## src/rtl/cpu_sequencer.sv

```systemverilog
// Fetch/execute sequencer for the 8-bit accumulator CPU: eight-phase controller
// with wait states and timeout, illegal-opcode trap, resumable halt and single-step.
module cpu_sequencer #(
  parameter int OPW    = 3,
  parameter int WAIT_W = 4
) (
  input  logic           clk,
  input  logic           rst_,
  input  logic [OPW-1:0] opcode,
  input  logic           zero,
  input  logic           mem_rdy,
  input  logic           run,
  input  logic           step_mode,
  output logic           rd,
  output logic           wr,
  output logic           ld_ir,
  output logic           ld_ac,
  output logic           ld_pc,
  output logic           inc_pc,
  output logic           data_e,
  output logic           sel,
  output logic           halt,
  output logic           paused,
  output logic           illegal,
  output logic           bus_err,
  output logic [2:0]     phase
);

  typedef enum logic [1:0] {
    M_RUN    = 2'd0,
    M_HALTED = 2'd1,
    M_PAUSED = 2'd2,
    M_FAULT  = 2'd3
  } mode_t;

  // Last count before the stall counter saturates at all-ones.
  localparam logic [WAIT_W-1:0] STALL_LAST = WAIT_W'((2 ** WAIT_W) - 2);

  mode_t             r_mode;
  logic [2:0]        r_phase;
  logic [WAIT_W-1:0] r_stall;
  logic              r_illegal;
  logic              r_bus_err;

  logic [2:0] w_op;
  logic       w_bad_op;
  logic       w_run;
  logic       w_hlt, w_skz, w_sto, w_jmp, w_aluop;
  logic       w_adv;

  assign w_op = opcode[2:0];

  generate
    if (OPW > 3) begin : g_wide_op
      assign w_bad_op = |opcode[OPW-1:3];
    end else begin : g_base_op
      assign w_bad_op = 1'b0;
    end
  endgenerate

  assign w_run   = (r_mode == M_RUN);
  assign w_hlt   = !w_bad_op && (w_op == 3'd0);
  assign w_skz   = !w_bad_op && (w_op == 3'd1);
  assign w_sto   = !w_bad_op && (w_op == 3'd6);
  assign w_jmp   = !w_bad_op && (w_op == 3'd7);
  assign w_aluop = !w_bad_op && (w_op >= 3'd2) && (w_op <= 3'd5);

  // Strobes depend only on registered phase/mode and the stable IR/zero inputs,
  // never on mem_rdy.
  always_comb begin
    rd     = 1'b0;
    wr     = 1'b0;
    ld_ir  = 1'b0;
    ld_ac  = 1'b0;
    ld_pc  = 1'b0;
    inc_pc = 1'b0;
    data_e = 1'b0;
    sel    = !r_phase[2];
    if (w_run) begin
      case (r_phase)
        3'd1: rd = 1'b1;
        3'd2, 3'd3: begin
          rd    = 1'b1;
          ld_ir = 1'b1;
        end
        3'd4: inc_pc = !w_bad_op;
        3'd5: rd = w_aluop;
        3'd6: begin
          rd     = w_aluop;
          inc_pc = w_skz && zero;
          ld_pc  = w_jmp;
          data_e = w_sto;
        end
        3'd7: begin
          rd     = w_aluop;
          ld_ac  = w_aluop;
          ld_pc  = w_jmp;
          wr     = w_sto;
          data_e = w_sto;
        end
        default: ;
      endcase
    end
  end

  assign w_adv = !(rd || wr) || mem_rdy;

  always_ff @(posedge clk or posedge rst_) begin
    if (rst_) begin
      r_mode    <= M_RUN;
      r_phase   <= 3'd0;
      r_stall   <= '0;
      r_illegal <= 1'b0;
      r_bus_err <= 1'b0;
    end else begin
      case (r_mode)
        M_RUN: begin
          if (!w_adv) begin
            r_stall <= r_stall + WAIT_W'(1);
            if (r_stall == STALL_LAST) begin
              r_bus_err <= 1'b1;
              r_mode    <= M_FAULT;
            end
          end else begin
            r_stall <= '0;
            if (r_phase == 3'd4 && w_bad_op) begin
              // Trap before the operand phases; phase stays at 4.
              r_illegal <= 1'b1;
              r_mode    <= M_FAULT;
            end else begin
              r_phase <= r_phase + 3'd1;
              if (r_phase == 3'd4 && w_hlt)
                r_mode <= M_HALTED;
              if (r_phase == 3'd7 && step_mode)
                r_mode <= M_PAUSED;
            end
          end
        end
        M_HALTED, M_PAUSED: begin
          if (run)
            r_mode <= M_RUN;
        end
        default: ;
      endcase
    end
  end

  assign halt    = (r_mode == M_HALTED) || (r_mode == M_FAULT);
  assign paused  = (r_mode == M_PAUSED);
  assign illegal = r_illegal;
  assign bus_err = r_bus_err;
  assign phase   = r_phase;

endmodule

```

## config.mk

```make
export PLATFORM = asap7
export DESIGN_NAME = cpu_sequencer
export DESIGN_NICKNAME = d
export VERILOG_FILES = /design/src/rtl/cpu_sequencer.sv
export SDC_FILE = /design/constraint.sdc
export NUM_CORES = 1
export LEC_CHECK = 0
export BUFFER_PORTS_ARGS = -buffer_cell BUFx4_ASAP7_75t_R
export CORE_UTILIZATION = 55
export CORNER = TC
export DETAILED_ROUTE_END_ITERATION = 7
export PLACE_DENSITY = 0.88
export SLEW_MARGIN = 20
export SYNTH_ARGS = -nofsm -noshare
export SYNTH_HDL_FRONTEND = slang
export SYNTH_SLANG_ARGS = --single-unit
export TNS_END_PERCENT = 20
```

## constraint.sdc

```tcl
# times in ps, capacitances in fF
create_clock -name clk -period 650 [get_ports clk]
set_input_delay 32.5 -clock clk [delete_from_list [all_inputs] [get_ports clk]]
set_output_delay 32.5 -clock clk [all_outputs]
set_load 1 [all_outputs]
```

==> results of run 1 <==
-- final timing paths --
| kind | from | to |
|---|---|---|
| setup / recovery | r_mode[1] | data_e |
| hold / removal | rst_ | r_stall[3] |
| setup reg to reg | phase[0] | phase[2] |
| hold reg to reg | bus_err | bus_err |
| max in group asynchronous | rst_ | bus_err |
| min in group clk | run | r_mode[0] |
-- critical path, delay by kind of cell, from the launching register on --
| family | cells | cell delay (ps) |
|---|---|---|
| simple gates | 3 | 116 |
| buf+inv | 1 | 26 |
| flops | 1 | 86 |
-- through the flow --
| stage | area, um^2 | hold WS, ps | instances | util [%] | total power, mW |
|---|---|---|---|---|---|
| 2_1_floorplan | 10.57 | 32.09 | 86 | - | 0.01654 |
| 3_3_place_gp | 13.53 | 55.51 | 136 | 78.31 | 0.01871 |
| 3_5_place_dp | 13.53 | 56.48 | 136 | 78.31 | 0.01875 |
| 4_1_cts | 13.92 | 15.70 | 140 | 80.59 | 0.03501 |
| 5_1_grt | 13.92 | 17.03 | 140 | 80.59 | 0.03574 |
| 6_report | 13.92 | 14.61 | 140 | 80.59 | 0.03507 |
-- logic make-up after synthesis --
family                    after synthesis
DFF                                    10
other                                   2
and+or+nand+nor                        29
AOI/OAI and AO/OA                      16
xor gates and xnor gates                5
buffers and inverters                  15
-- flip-flops by register name, summed over array words and instances (netlist names) --
signal	flops
r_mode	2
phase	3
bus_err	1
r_stall	4
-- synth_stat cells, drive strengths merged (3+ instances only) --
master	n
NOR2	3
XNOR2	5
NAND2	7
OR2	3
OAI21	3
DFFASRHQN	10
AO221	3
INV	13
AND2	4
OR4	3
AND3	3
OA211	3
-- cells in the final DEF (no fill, tap or decap), drive strengths merged --
cell type	instances
AND2	4
AND3	3
AND5	2
AO21	2
AO221	3
AOI21	2
BUF	26
DFFASRHQN	10
INV	13
NAND2	7
NOR2	3
NOR3	1
OA21	2
OA211	3
OAI21	3
OAI22	1
OR2	3
OR3	2
OR4	3
OR5	1
TIEHI	10
TIELO	1
XNOR2	5
-- cell type report --
cell class	instances	share of cell area, %
Multi-Input combinational cell	50	40.00
Sequential cell	10	27.23
Timing Repair Buffer	22	16.13
Tap cell	30	6.283
Inverter	13	4.084
Tie cell	11	3.455
Clock buffer	4	2.827
-- layer usage --
metal  part of all wire (%)  routed length [um]
M2                       30                  63
M3                       53                 112
M4                       10                  21
M5                      7.1                  15
M6                        0                   0
M7                        0                   0
-- power by group through the flow --
| stage | Sequential (mW) | Combinational, mW | Clock, mW |
|---|---|---|---|
| after detailed placement | 0.0143 | 0.00447 | 0 |
| after global placement | 0.0143 | 0.00442 | 0 |
| after floorplan | 0.0143 | 0.00228 | 0 |
| after CTS | 0.0139 | 0.00452 | 0.0166 |
| after global routing | 0.0139 | 0.00474 | 0.0171 |
| final | 0.0139 | 0.00456 | 0.0166 |
==> metrics.md, run 1 <==
| Metric | Value |
|---|---|
| Outcome | `complete, no violations` |
| CP Launch Type | `register` |
| Worst path slowest cell | `DFFASRHQNx1` |
| Flop pwr share | `39.6%` |
| Root Buffer Master | `BUFx2` |
| Synth async-reset ratio | `100.0%` |
| 1st-pass router iterations | `3` |
| Critical Path RT | `618 ps` |
| Share of the yosys chip area belonging to registers | `37.25%` |
| HP Class | `primary input to asynchronous set/reset pin` |
| Final setup fails | `0` |
| Clk network pwr share | `47.5%` |
| Compound-cell area share of the yosys netlist | `18.91%` |
| GRT Total Usage | `6.469%` |
| Die Height | `6.301 um` |
| XOR/XNOR share of the synthesized area | `8.309%` |
| M4 Track Usage GR | `1.649%` |
| DRT iter0 DRCs | `14` |
| Fin Setup TNS | `0 ps` |
| Largest cells by area after synthesis | `DFFASRHQNx1 (37%), INVx1 (5.6%), NAND2x1 (5.2%)` |
| Slew Viols, Final | `0` |
| Avg Inst Size Synth | `0.1322 um^2` |
| Vias in the first global route | `846` |
| WS Path Type | `register to primary output` |
| Final Skew | `2.195 ps` |
| Simple-Gate Fraction of Synth Area | `27.51%` |
| Synth Instances | `77` |
| RePlAce Congestion | `0.4942` |
| Sw power | `0.009359 mW` |
| Pleak | `12.63 nW` |
| Sequential cell area | `3.791 um^2` |
| R2R depth | `5` |
| Post-CTS setup buffers | `0` |
| CTS hold repair buffers | `0` |
| PostCTS Resize Cnt | `0` |
| Worst path max stage delay | `86 ps` |
| Crit-path most repeated cell | `AND2x2` |
| Busiest grt layer | `M3` |
| Grt total ovfl | `0` |
| Number of library cell types mapped by synthesis | `28` |
| Synth Flop Type | `DFFASRHQNx1` |
| Vias | `834` |
| H-tree Lvls | `1` |
| First-pass GRT wire length | `334 um` |
| Post-DRT Antenna Nets | `0` |
| Slew margin rel. | `73.26%` |
| Row count | `15` |
| Hold Fails Final Rpt | `0` |
| Cell taking the most area after synthesis | `DFFASRHQNx1` |
| PwrDens | `2519 nW/um^2` |
| Drt total wl | `211 um` |
| Share of cells above drive strength 1 | `39.09%` |
| Crit-path cells | `AND2x2, AND2x2, AND5x1, BUFx4` |
| I/O Pins | `24` |
| Nature of the critical path endpoint | `primary output` |
| Placed wire-length estimate | `166.8 um` |
| Port bufs | `22` |
| Die width | `6.301 um` |
| Initial Util | `58.90%` |
| CTS tree | `built` |
| Largest family of logic cells by synthesized area | `simple AND/OR/NAND/NOR gates` |
| Unrepaired setup endpoints after global routing | `false` |
| Final Cycle Share | `46.41%` |
| Max-cap viol count | `0` |
| Combinational power share | `13.0%` |
| TritonCTS Sinks | `10` |
| P&R area growth vs syn | `36.82%` |
| Worst-path maximum fanout | `7` |
| Setup WS pre-CTS | `358.5 ps` |
| Worst R2R Setup Slack | `362 ps` |
| Routing usage on M2 | `11.28%` |
| Mapped cell area | `10.18 um^2` |
| N_diodes | `0` |
| Register bit total from synthesis | `10` |
| VDD IR max | `918.1 uV` |
| CTS buffer count | `3` |
| Final #Nets | `120` |
| Slew at the pin with the worst max-slew slack | `85.58 ps` |
| Worst-path clk slew | `21 ps` |
| Clock Path Buffers | `2` |
| Clock insertion delay at the later pin of the skew report | `40 ps` |
| Peak Freq | `3.315 GHz` |
| Largest net degree at the start of global routing | `11` |
| # DRC | `0` |
| Vias per cell | `5.957` |
| Worst endpoint data arrival time | `269 ps` |
| Total Die Area | `39.70 um^2` |
| Adder-cell share of the synthesized area | `0%` |
| M3 global-route usage | `14.54%` |
| Synth top area share | `37.25%` |
| Warnings, synthesis | `1` |
| Tmin final | `301.7 ps` |
| Multi-input gate area | `5.570 um^2` |
| # fillers | `79` |
| Detail-routed net length per standard cell | `1.507 um` |
| Setup WS post-layout | `348.3 ps` |
| Switching Fraction | `26.69%` |
| Internal Power | `0.02570 mW` |
| Core ar. | `17.28 um^2` |
Power figures use the tool's default switching activity.
==> run 2, diff against run 1 <==
--- a/config.mk
+++ b/config.mk
@@ -6,10 +6,10 @@
 export NUM_CORES = 1
 export LEC_CHECK = 0
 export BUFFER_PORTS_ARGS = -buffer_cell BUFx4_ASAP7_75t_R
-export CORE_UTILIZATION = 55
+export CORE_UTILIZATION = 46
 export CORNER = TC
 export DETAILED_ROUTE_END_ITERATION = 7
-export PLACE_DENSITY = 0.88
+export PLACE_DENSITY = 0.79
 export SLEW_MARGIN = 20
 export SYNTH_ARGS = -nofsm -noshare
 export SYNTH_HDL_FRONTEND = slang
==> constraint.sdc (replaced) <==
# times in ps, capacitances in fF
create_clock -name clk -period 271 [get_ports clk]
set_input_delay 13.55 -clock clk [delete_from_list [all_inputs] [get_ports clk]]
set_output_delay 13.55 -clock clk [all_outputs]
set_load 1 [all_outputs]
==> metrics.md, run 2 (synthesis gave the netlist of run 1 again) <==
| Metric | Value |
|---|---|
| H-tree Lvls | `1 (unchanged)` |
| Die Height | `6.703 um (+6.4%)` |
| # DRC | `0 (unchanged)` |
| Worst Path Buf+Inv | `2 (+1)` |
| Slew at the pin with the worst max-slew slack | `82.75 ps (-2.829 ps)` |
| Overall power | `0.06867 mW (+96%)` |
| Crit path from | `r_mode[1]` |
| RePlAce Congestion | `0.4858 (-1.7%)` |
| Family with the most delay on the worst path | `simple AND/OR/NAND/NOR gates` |
| CTS tree | `built` |
| CP Launch Type | `register` |
| Vias per cell | `5.563 (-6.6%)` |
| Port bufs | `22 (unchanged)` |
| 1st-pass router iterations | `2 (-1)` |
| Most flops, register | `r_stall` |
| Slew Viols, Final | `0 (unchanged)` |
| Final setup fails | `0 (unchanged)` |
| Row count | `17 (+2)` |
| Unrepaired setup endpoints after global routing | `false` |
| Vias in the first global route | `856 (+1.2%)` |
| Share of cells above drive strength 1 | `42.74% (+3.6 points)` |
| Final Skew | `2.172 ps (-0.02217 ps)` |
| Worst-path clk slew | `16 ps (-5 ps)` |
| Detail-routed net length per standard cell | `1.318 um (-13%)` |
| Vias | `840 (+0.72%)` |
| Final #Nets | `128 (+6.7%)` |
| Total Die Area | `44.93 um^2 (+13%)` |
| GRT Total Usage | `6.040% (-0.43 points)` |
| Critical Path RT | `257 ps (-360 ps)` |
| Grt total ovfl | `0 (unchanged)` |
| WS Path Type | `register to primary output` |
| Worst R2R Setup Slack | `15 ps (-347 ps)` |
| Die width | `6.703 um (+6.4%)` |
| Placed wire-length estimate | `170.1 um (+2.0%)` |
| Reg-to-reg endpoint | `r_mode[1]` |
| I/O Pins | `24 (unchanged)` |
| VDD IR max | `1801 uV (+96%)` |
| Pleak | `13.89 nW (+10%)` |
| Root Buffer Master | `BUFx2` |
| RR Startpoint | `phase[2]` |
| Commonest non-fill, non-tap cells in the layout | `BUFx4 (22), INVx1 (13), DFFASRHQNx1 (10), TIEHIx1 (10), BUFx3 (7)` |
| Hold Path Origin | `run` |
| PwrDens | `4700 nW/um^2 (+87%)` |
| Tmin final | `257.8 ps` |
| Worst path max stage delay | `60 ps (-25 ps)` |
| Hold path endpoint | `r_mode[0]` |
| Post-DRT Antenna Nets | `0 (unchanged)` |
| Clock Path Buffers | `2 (unchanged)` |
| DRT iter0 DRCs | `6 (-8)` |
| Worst endpoint data arrival time | `244 ps (-25 ps)` |
| Drt total wl | `199 um (-5.7%)` |
| Slew margin rel. | `74.14% (+0.88 points)` |
| Worst path slowest cell | `DFFASRHQNx1` |
| P&R area growth vs syn | `43.55%` |
| Worst-path maximum fanout | `7 (unchanged)` |
| HP Class | `primary input to register` |
| Hold depth | `3` |
| Clock insertion delay at the later pin of the skew report | `38 ps (-2 ps)` |
| First-pass GRT wire length | `341 um (+2.1%)` |
| Worst hold margin | `10.05 ps (-4.553 ps)` |
| Crit-path cells | `BUFx3, AND2x4, AND2x2, AND5x1, BUFx4` |
| Initial Util | `47.74% (-11 points)` |
| N_diodes | `0 (unchanged)` |
| Max-cap viol count | `0 (unchanged)` |
| Nature of the critical path endpoint | `primary output` |
| TritonCTS Sinks | `10 (unchanged)` |
| R2R depth | `5 (unchanged)` |
| Hold Fails Final Rpt | `0 (unchanged)` |
| Largest net degree at the start of global routing | `11 (unchanged)` |
| CTS buffer count | `3 (unchanged)` |
| Outcome | `complete, no violations` |
| Final Cycle Share | `95.12%` |
| Max FFs per register | `4 (unchanged)` |
| Peak Freq | `3.879 GHz` |
| Core ar. | `21.32 um^2 (+23%)` |
| Commonest non-fill, non-tap cell in the layout | `BUFx4` |
run 2: cell types whose count changed in the layout (fill, tap and decap cells not counted), sizes merged:
cell and delta:
BUF +7
run 2: final cells by class:
| type | count | area (um^2) |
|---|---|---|
| Fill cell | 125 | 6.707 |
| Tie cell | 11 | 0.4811 |
| Inverter | 13 | 0.5686 |
| Multi-Input combinational cell | 50 | 5.628 |
| Sequential cell | 10 | 3.791 |
| Timing Repair Buffer | 30 | 2.931 |
| Tap cell | 34 | 0.9914 |
| Clock buffer | 3 | 0.2187 |
run 2: worst max path at each step:
stage                end  slack (ps)  depth (start not counted)
2_1_floorplan  r_mode[1]          -1                          5
3_3_place_gp   r_mode[1]          18                          5
3_5_place_dp   r_mode[1]          12                          5
4_1_cts            ld_pc           2                          5
5_1_grt           data_e           6                          5
6_report           ld_pc          13                          5
run 2: power breakdown:
part | switching [mW] | internal [mW] | total [mW] | leakage (nW)
clock | 0.0126 | 0.0114 | 0.0239 | 0.205
sequential | 0.000124 | 0.0331 | 0.0332 | 1.85
combinational | 0.00590 | 0.00560 | 0.0115 | 11.8
run 2: tightest hold or removal path, cell delays in order:
cell	delay, ps
BUFx4	20
AO21x1	21
OAI21x1	8
run 2: repair_timing:
| item | in CTS | in global routing |
|---|---|---|
| endpoints found under the hold margin | 10 | 0 |
| endpoints found under the setup margin | 3 | 2 |
| setup buffers | 1 | 0 |
| hold buffers | 1 | 0 |
| resized for setup | 0 | 1 |
run 2: per-layer routing:
metal	track usage (%)	vias up	routed length (um)	share of wire, %
M1	-	324	-	-
M2	11.33	441	66	33
M3	13.21	55	105	53
M4	2.818	20	15	7.5
M5	2.090	0	12	6.0
M6	0	0	0	0
M7	0	-	0	0
run 2: metrics by stage:
| step | util, % | instances | TNS, ps | setup WS, ps | area [um^2] |
|---|---|---|---|---|---|
| after floorplan | - | 86 | -2.132 | -1.134 | 10.57 |
| after global placement | 66.48 | 146 | 0 | 17.76 | 14.17 |
| after detailed placement | 66.48 | 146 | 0 | 11.53 | 14.17 |
| after CTS | 68.26 | 151 | 0 | 2.499 | 14.55 |
| after global routing | 68.54 | 151 | 0 | 5.657 | 14.61 |
| final | 68.54 | 151 | 0 | 13.22 | 14.61 |
==> run 3, diff against run 2 <==
--- a/config.mk
+++ b/config.mk
@@ -6,10 +6,11 @@
 export NUM_CORES = 1
 export LEC_CHECK = 0
 export BUFFER_PORTS_ARGS = -buffer_cell BUFx4_ASAP7_75t_R
-export CORE_UTILIZATION = 46
+export CORE_UTILIZATION = 48
 export CORNER = TC
+export CTS_BUF_LIST = BUFx4_ASAP7_75t_R
 export DETAILED_ROUTE_END_ITERATION = 7
-export PLACE_DENSITY = 0.79
+export PLACE_DENSITY = 0.82
 export SLEW_MARGIN = 20
 export SYNTH_ARGS = -nofsm -noshare
 export SYNTH_HDL_FRONTEND = slang
==> metrics.md, run 3 (synthesis gave the netlist of run 1 again) <==
| Metric | Value |
|---|---|
| Outcome | `complete, no violations` |
| TritonCTS Sinks | `10 (unchanged)` |
| DRT iter0 DRCs | `11 (+5)` |
| Cells after DPL | `145 (-0.68%)` |
| Hold depth | `3 (unchanged)` |
| Crit path to | `ld_pc` |
| GRT Total Usage | `6.042% (about the same)` |
| Setup WS pre-CTS | `12.84 ps (+1.311 ps)` |
| Core ar. | `19.60 um^2 (-8.1%)` |
| Slew Viols, Final | `0 (unchanged)` |
| First-pass GRT wire length | `328 um (-3.8%)` |
| Hold Fails Final Rpt | `0 (unchanged)` |
| Worst-path clk slew | `14 ps (-2 ps)` |
| Worst-path maximum fanout | `3 (-4)` |
| Final core utilization | `77.38% (+8.8 points)` |
| I/O Pins | `24 (unchanged)` |
| HP Class | `primary input to register` |
| # DRC | `0 (unchanged)` |
| Clock Path Buffers | `2 (unchanged)` |
| Final #Nets | `134 (+4.7%)` |
| Total Die Area | `43.61 um^2 (-2.9%)` |
| Worst endpoint data arrival time | `251 ps (+7 ps)` |
| RePlAce Congestion | `0.5169 (+6.4%)` |
| Max FFs per register | `4 (unchanged)` |
| Fin cells | `155 (+2.6%)` |
| Slew margin rel. | `74.03% (-0.11 points)` |
| Post-DRT Antenna Nets | `0 (unchanged)` |
| Grt total ovfl | `0 (unchanged)` |
| # fillers | `109 (-13%)` |
| Port bufs | `22 (unchanged)` |
| Detail-routed net length per standard cell | `1.277 um (-3.1%)` |
| Crit path from | `phase[2]` |
| Final Cycle Share | `97.76% (+2.6 points)` |
| Clock insertion delay at the later pin of the skew report | `47 ps (+9 ps)` |
| VDD IR max | `2568 uV (+43%)` |
| Slew at the pin with the worst max-slew slack | `83.12 ps (+0.3663 ps)` |
| Root Buffer Master | `BUFx4` |
| Final setup fails | `0 (unchanged)` |
| Die width | `6.604 um (-1.5%)` |
| Vias in the first global route | `778 (-9.1%)` |
| Placed wire-length estimate | `163.5 um (-3.9%)` |
| Largest net degree at the start of global routing | `11 (unchanged)` |
| Vias | `854 (+1.7%)` |
| Commonest non-fill, non-tap cell in the layout | `BUFx4` |
| Vias per cell | `5.510 (-0.96%)` |
| Reg-to-reg endpoint | `r_mode[1]` |
| Commonest non-fill, non-tap cells in the layout | `BUFx4 (25), INVx1 (13), BUFx3 (13)` |
| H-tree Lvls | `1 (unchanged)` |
| Nature of the critical path endpoint | `primary output` |
| PwrDens | `5199 nW/um^2 (+11%)` |
| Tmin final | `264.9 ps (+7.164 ps)` |
| Row count | `16 (-1)` |
| Peak Freq | `3.774 GHz (-2.7%)` |
| Die Height | `6.604 um (-1.5%)` |
| Setup WS post-layout | `6.061 ps (-7.164 ps)` |
| Worst hold margin | `2.327 ps (-7.725 ps)` |
| CP Launch Type | `register` |
| WS Path Type | `register to primary output` |
| 1st-pass router iterations | `2 (unchanged)` |
| CTS tree | `built` |
| Final Skew | `1.754 ps (-0.4189 ps)` |
| N_diodes | `0 (unchanged)` |
| Critical Path RT | `257 ps (about the same)` |
| Share of cells above drive strength 1 | `45.53% (+2.8 points)` |
| Most flops, register | `r_stall` |
| RR Startpoint | `phase[1]` |
| Pleak | `14.96 nW (+7.6%)` |
| Worst R2R Setup Slack | `18 ps (+3 ps)` |
| Drt total wl | `198 um (-0.50%)` |
| P&R area growth vs syn | `48.99%` |
| Max-cap viol count | `0 (unchanged)` |
| CTS buffer count | `3 (unchanged)` |
| Initial Util | `51.93% (+4.2 points)` |
| R2R depth | `5 (unchanged)` |
-- run 3: cell count changes in the layout (fill, tap and decap cells not counted) --
cell,delta
BUFx4,+3
BUFx3,+6
BUFx2,-3
-- run 3: final cells by class --
type / instances / area, um^2 / area share (%)
clock buffers: 3 / 0.3062 / 2.019
inverters: 13 / 0.5686 / 3.750
multi-input cells: 50 / 5.628 / 37.12
flip-flops and latches: 10 / 3.791 / 25.00
well taps: 32 / 0.9331 / 6.154
tie cells: 11 / 0.4811 / 3.173
repair buffers: 36 / 3.455 / 22.79
-- run 3: metal layers --
layer | global-route usage, % | vias to the layer above | wire, um
M1 | - | 336 | -
M2 | 11.68 | 452 | 69
M3 | 12.43 | 45 | 101
M4 | 3.039 | 21 | 15
M5 | 2.410 | 0 | 11
M6 | 0 | 0 | 0
M7 | 0 | - | 0
-- run 3: where the power goes --
part / switching, mW / internal, mW
combinational: 0.00601 / 0.00641
clock: 0.0133 / 0.0198
sequential: 0.000114 / 0.0332
total: 0.0194 / 0.0594
-- run 3: worst min-delay path by stage --
stage / start / slack [ps] / end
after detailed placement: rst_ / 42 / r_stall[3]
final: run / 2 / r_mode[0]
after floorplan: rst_ / 13 / bus_err
after CTS: run / 2 / r_mode[0]
after global routing: run / 3 / r_mode[0]
after global placement: rst_ / 42 / r_stall[2]
-- run 3: critical path: stages, from the launching register on --
cell and delay (ps):
DFFASRHQNx1 59, BUFx3 25, INVx1 11, BUFx3 20, AND2x2 22, AND5x1 41, BUFx4 25
-- run 3: metrics by stage --
step | total power [mW] | area (um^2) | TNS (ps)
final | 0.07883 | 15.16 | 0
after CTS | 0.07835 | 14.73 | 0
after detailed placement | 0.04552 | 14.20 | 0
after floorplan | 0.03967 | 10.57 | -2.132
after global placement | 0.04554 | 14.20 | 0
after global routing | 0.08140 | 15.16 | -0.5097
-- run 3: what timing repair did --
| action | CTS | global route |
|---|---|---|
| endpoints found under the setup margin | 3 | 2 |
| hold endpoints to repair | 10 | 0 |
| resized for setup | 1 | 0 |
| pin swaps | 0 | 0 |
| gates cloned | 0 | 0 |
| setup buffers | 1 | 5 |
| hold buffers | 1 | 0 |
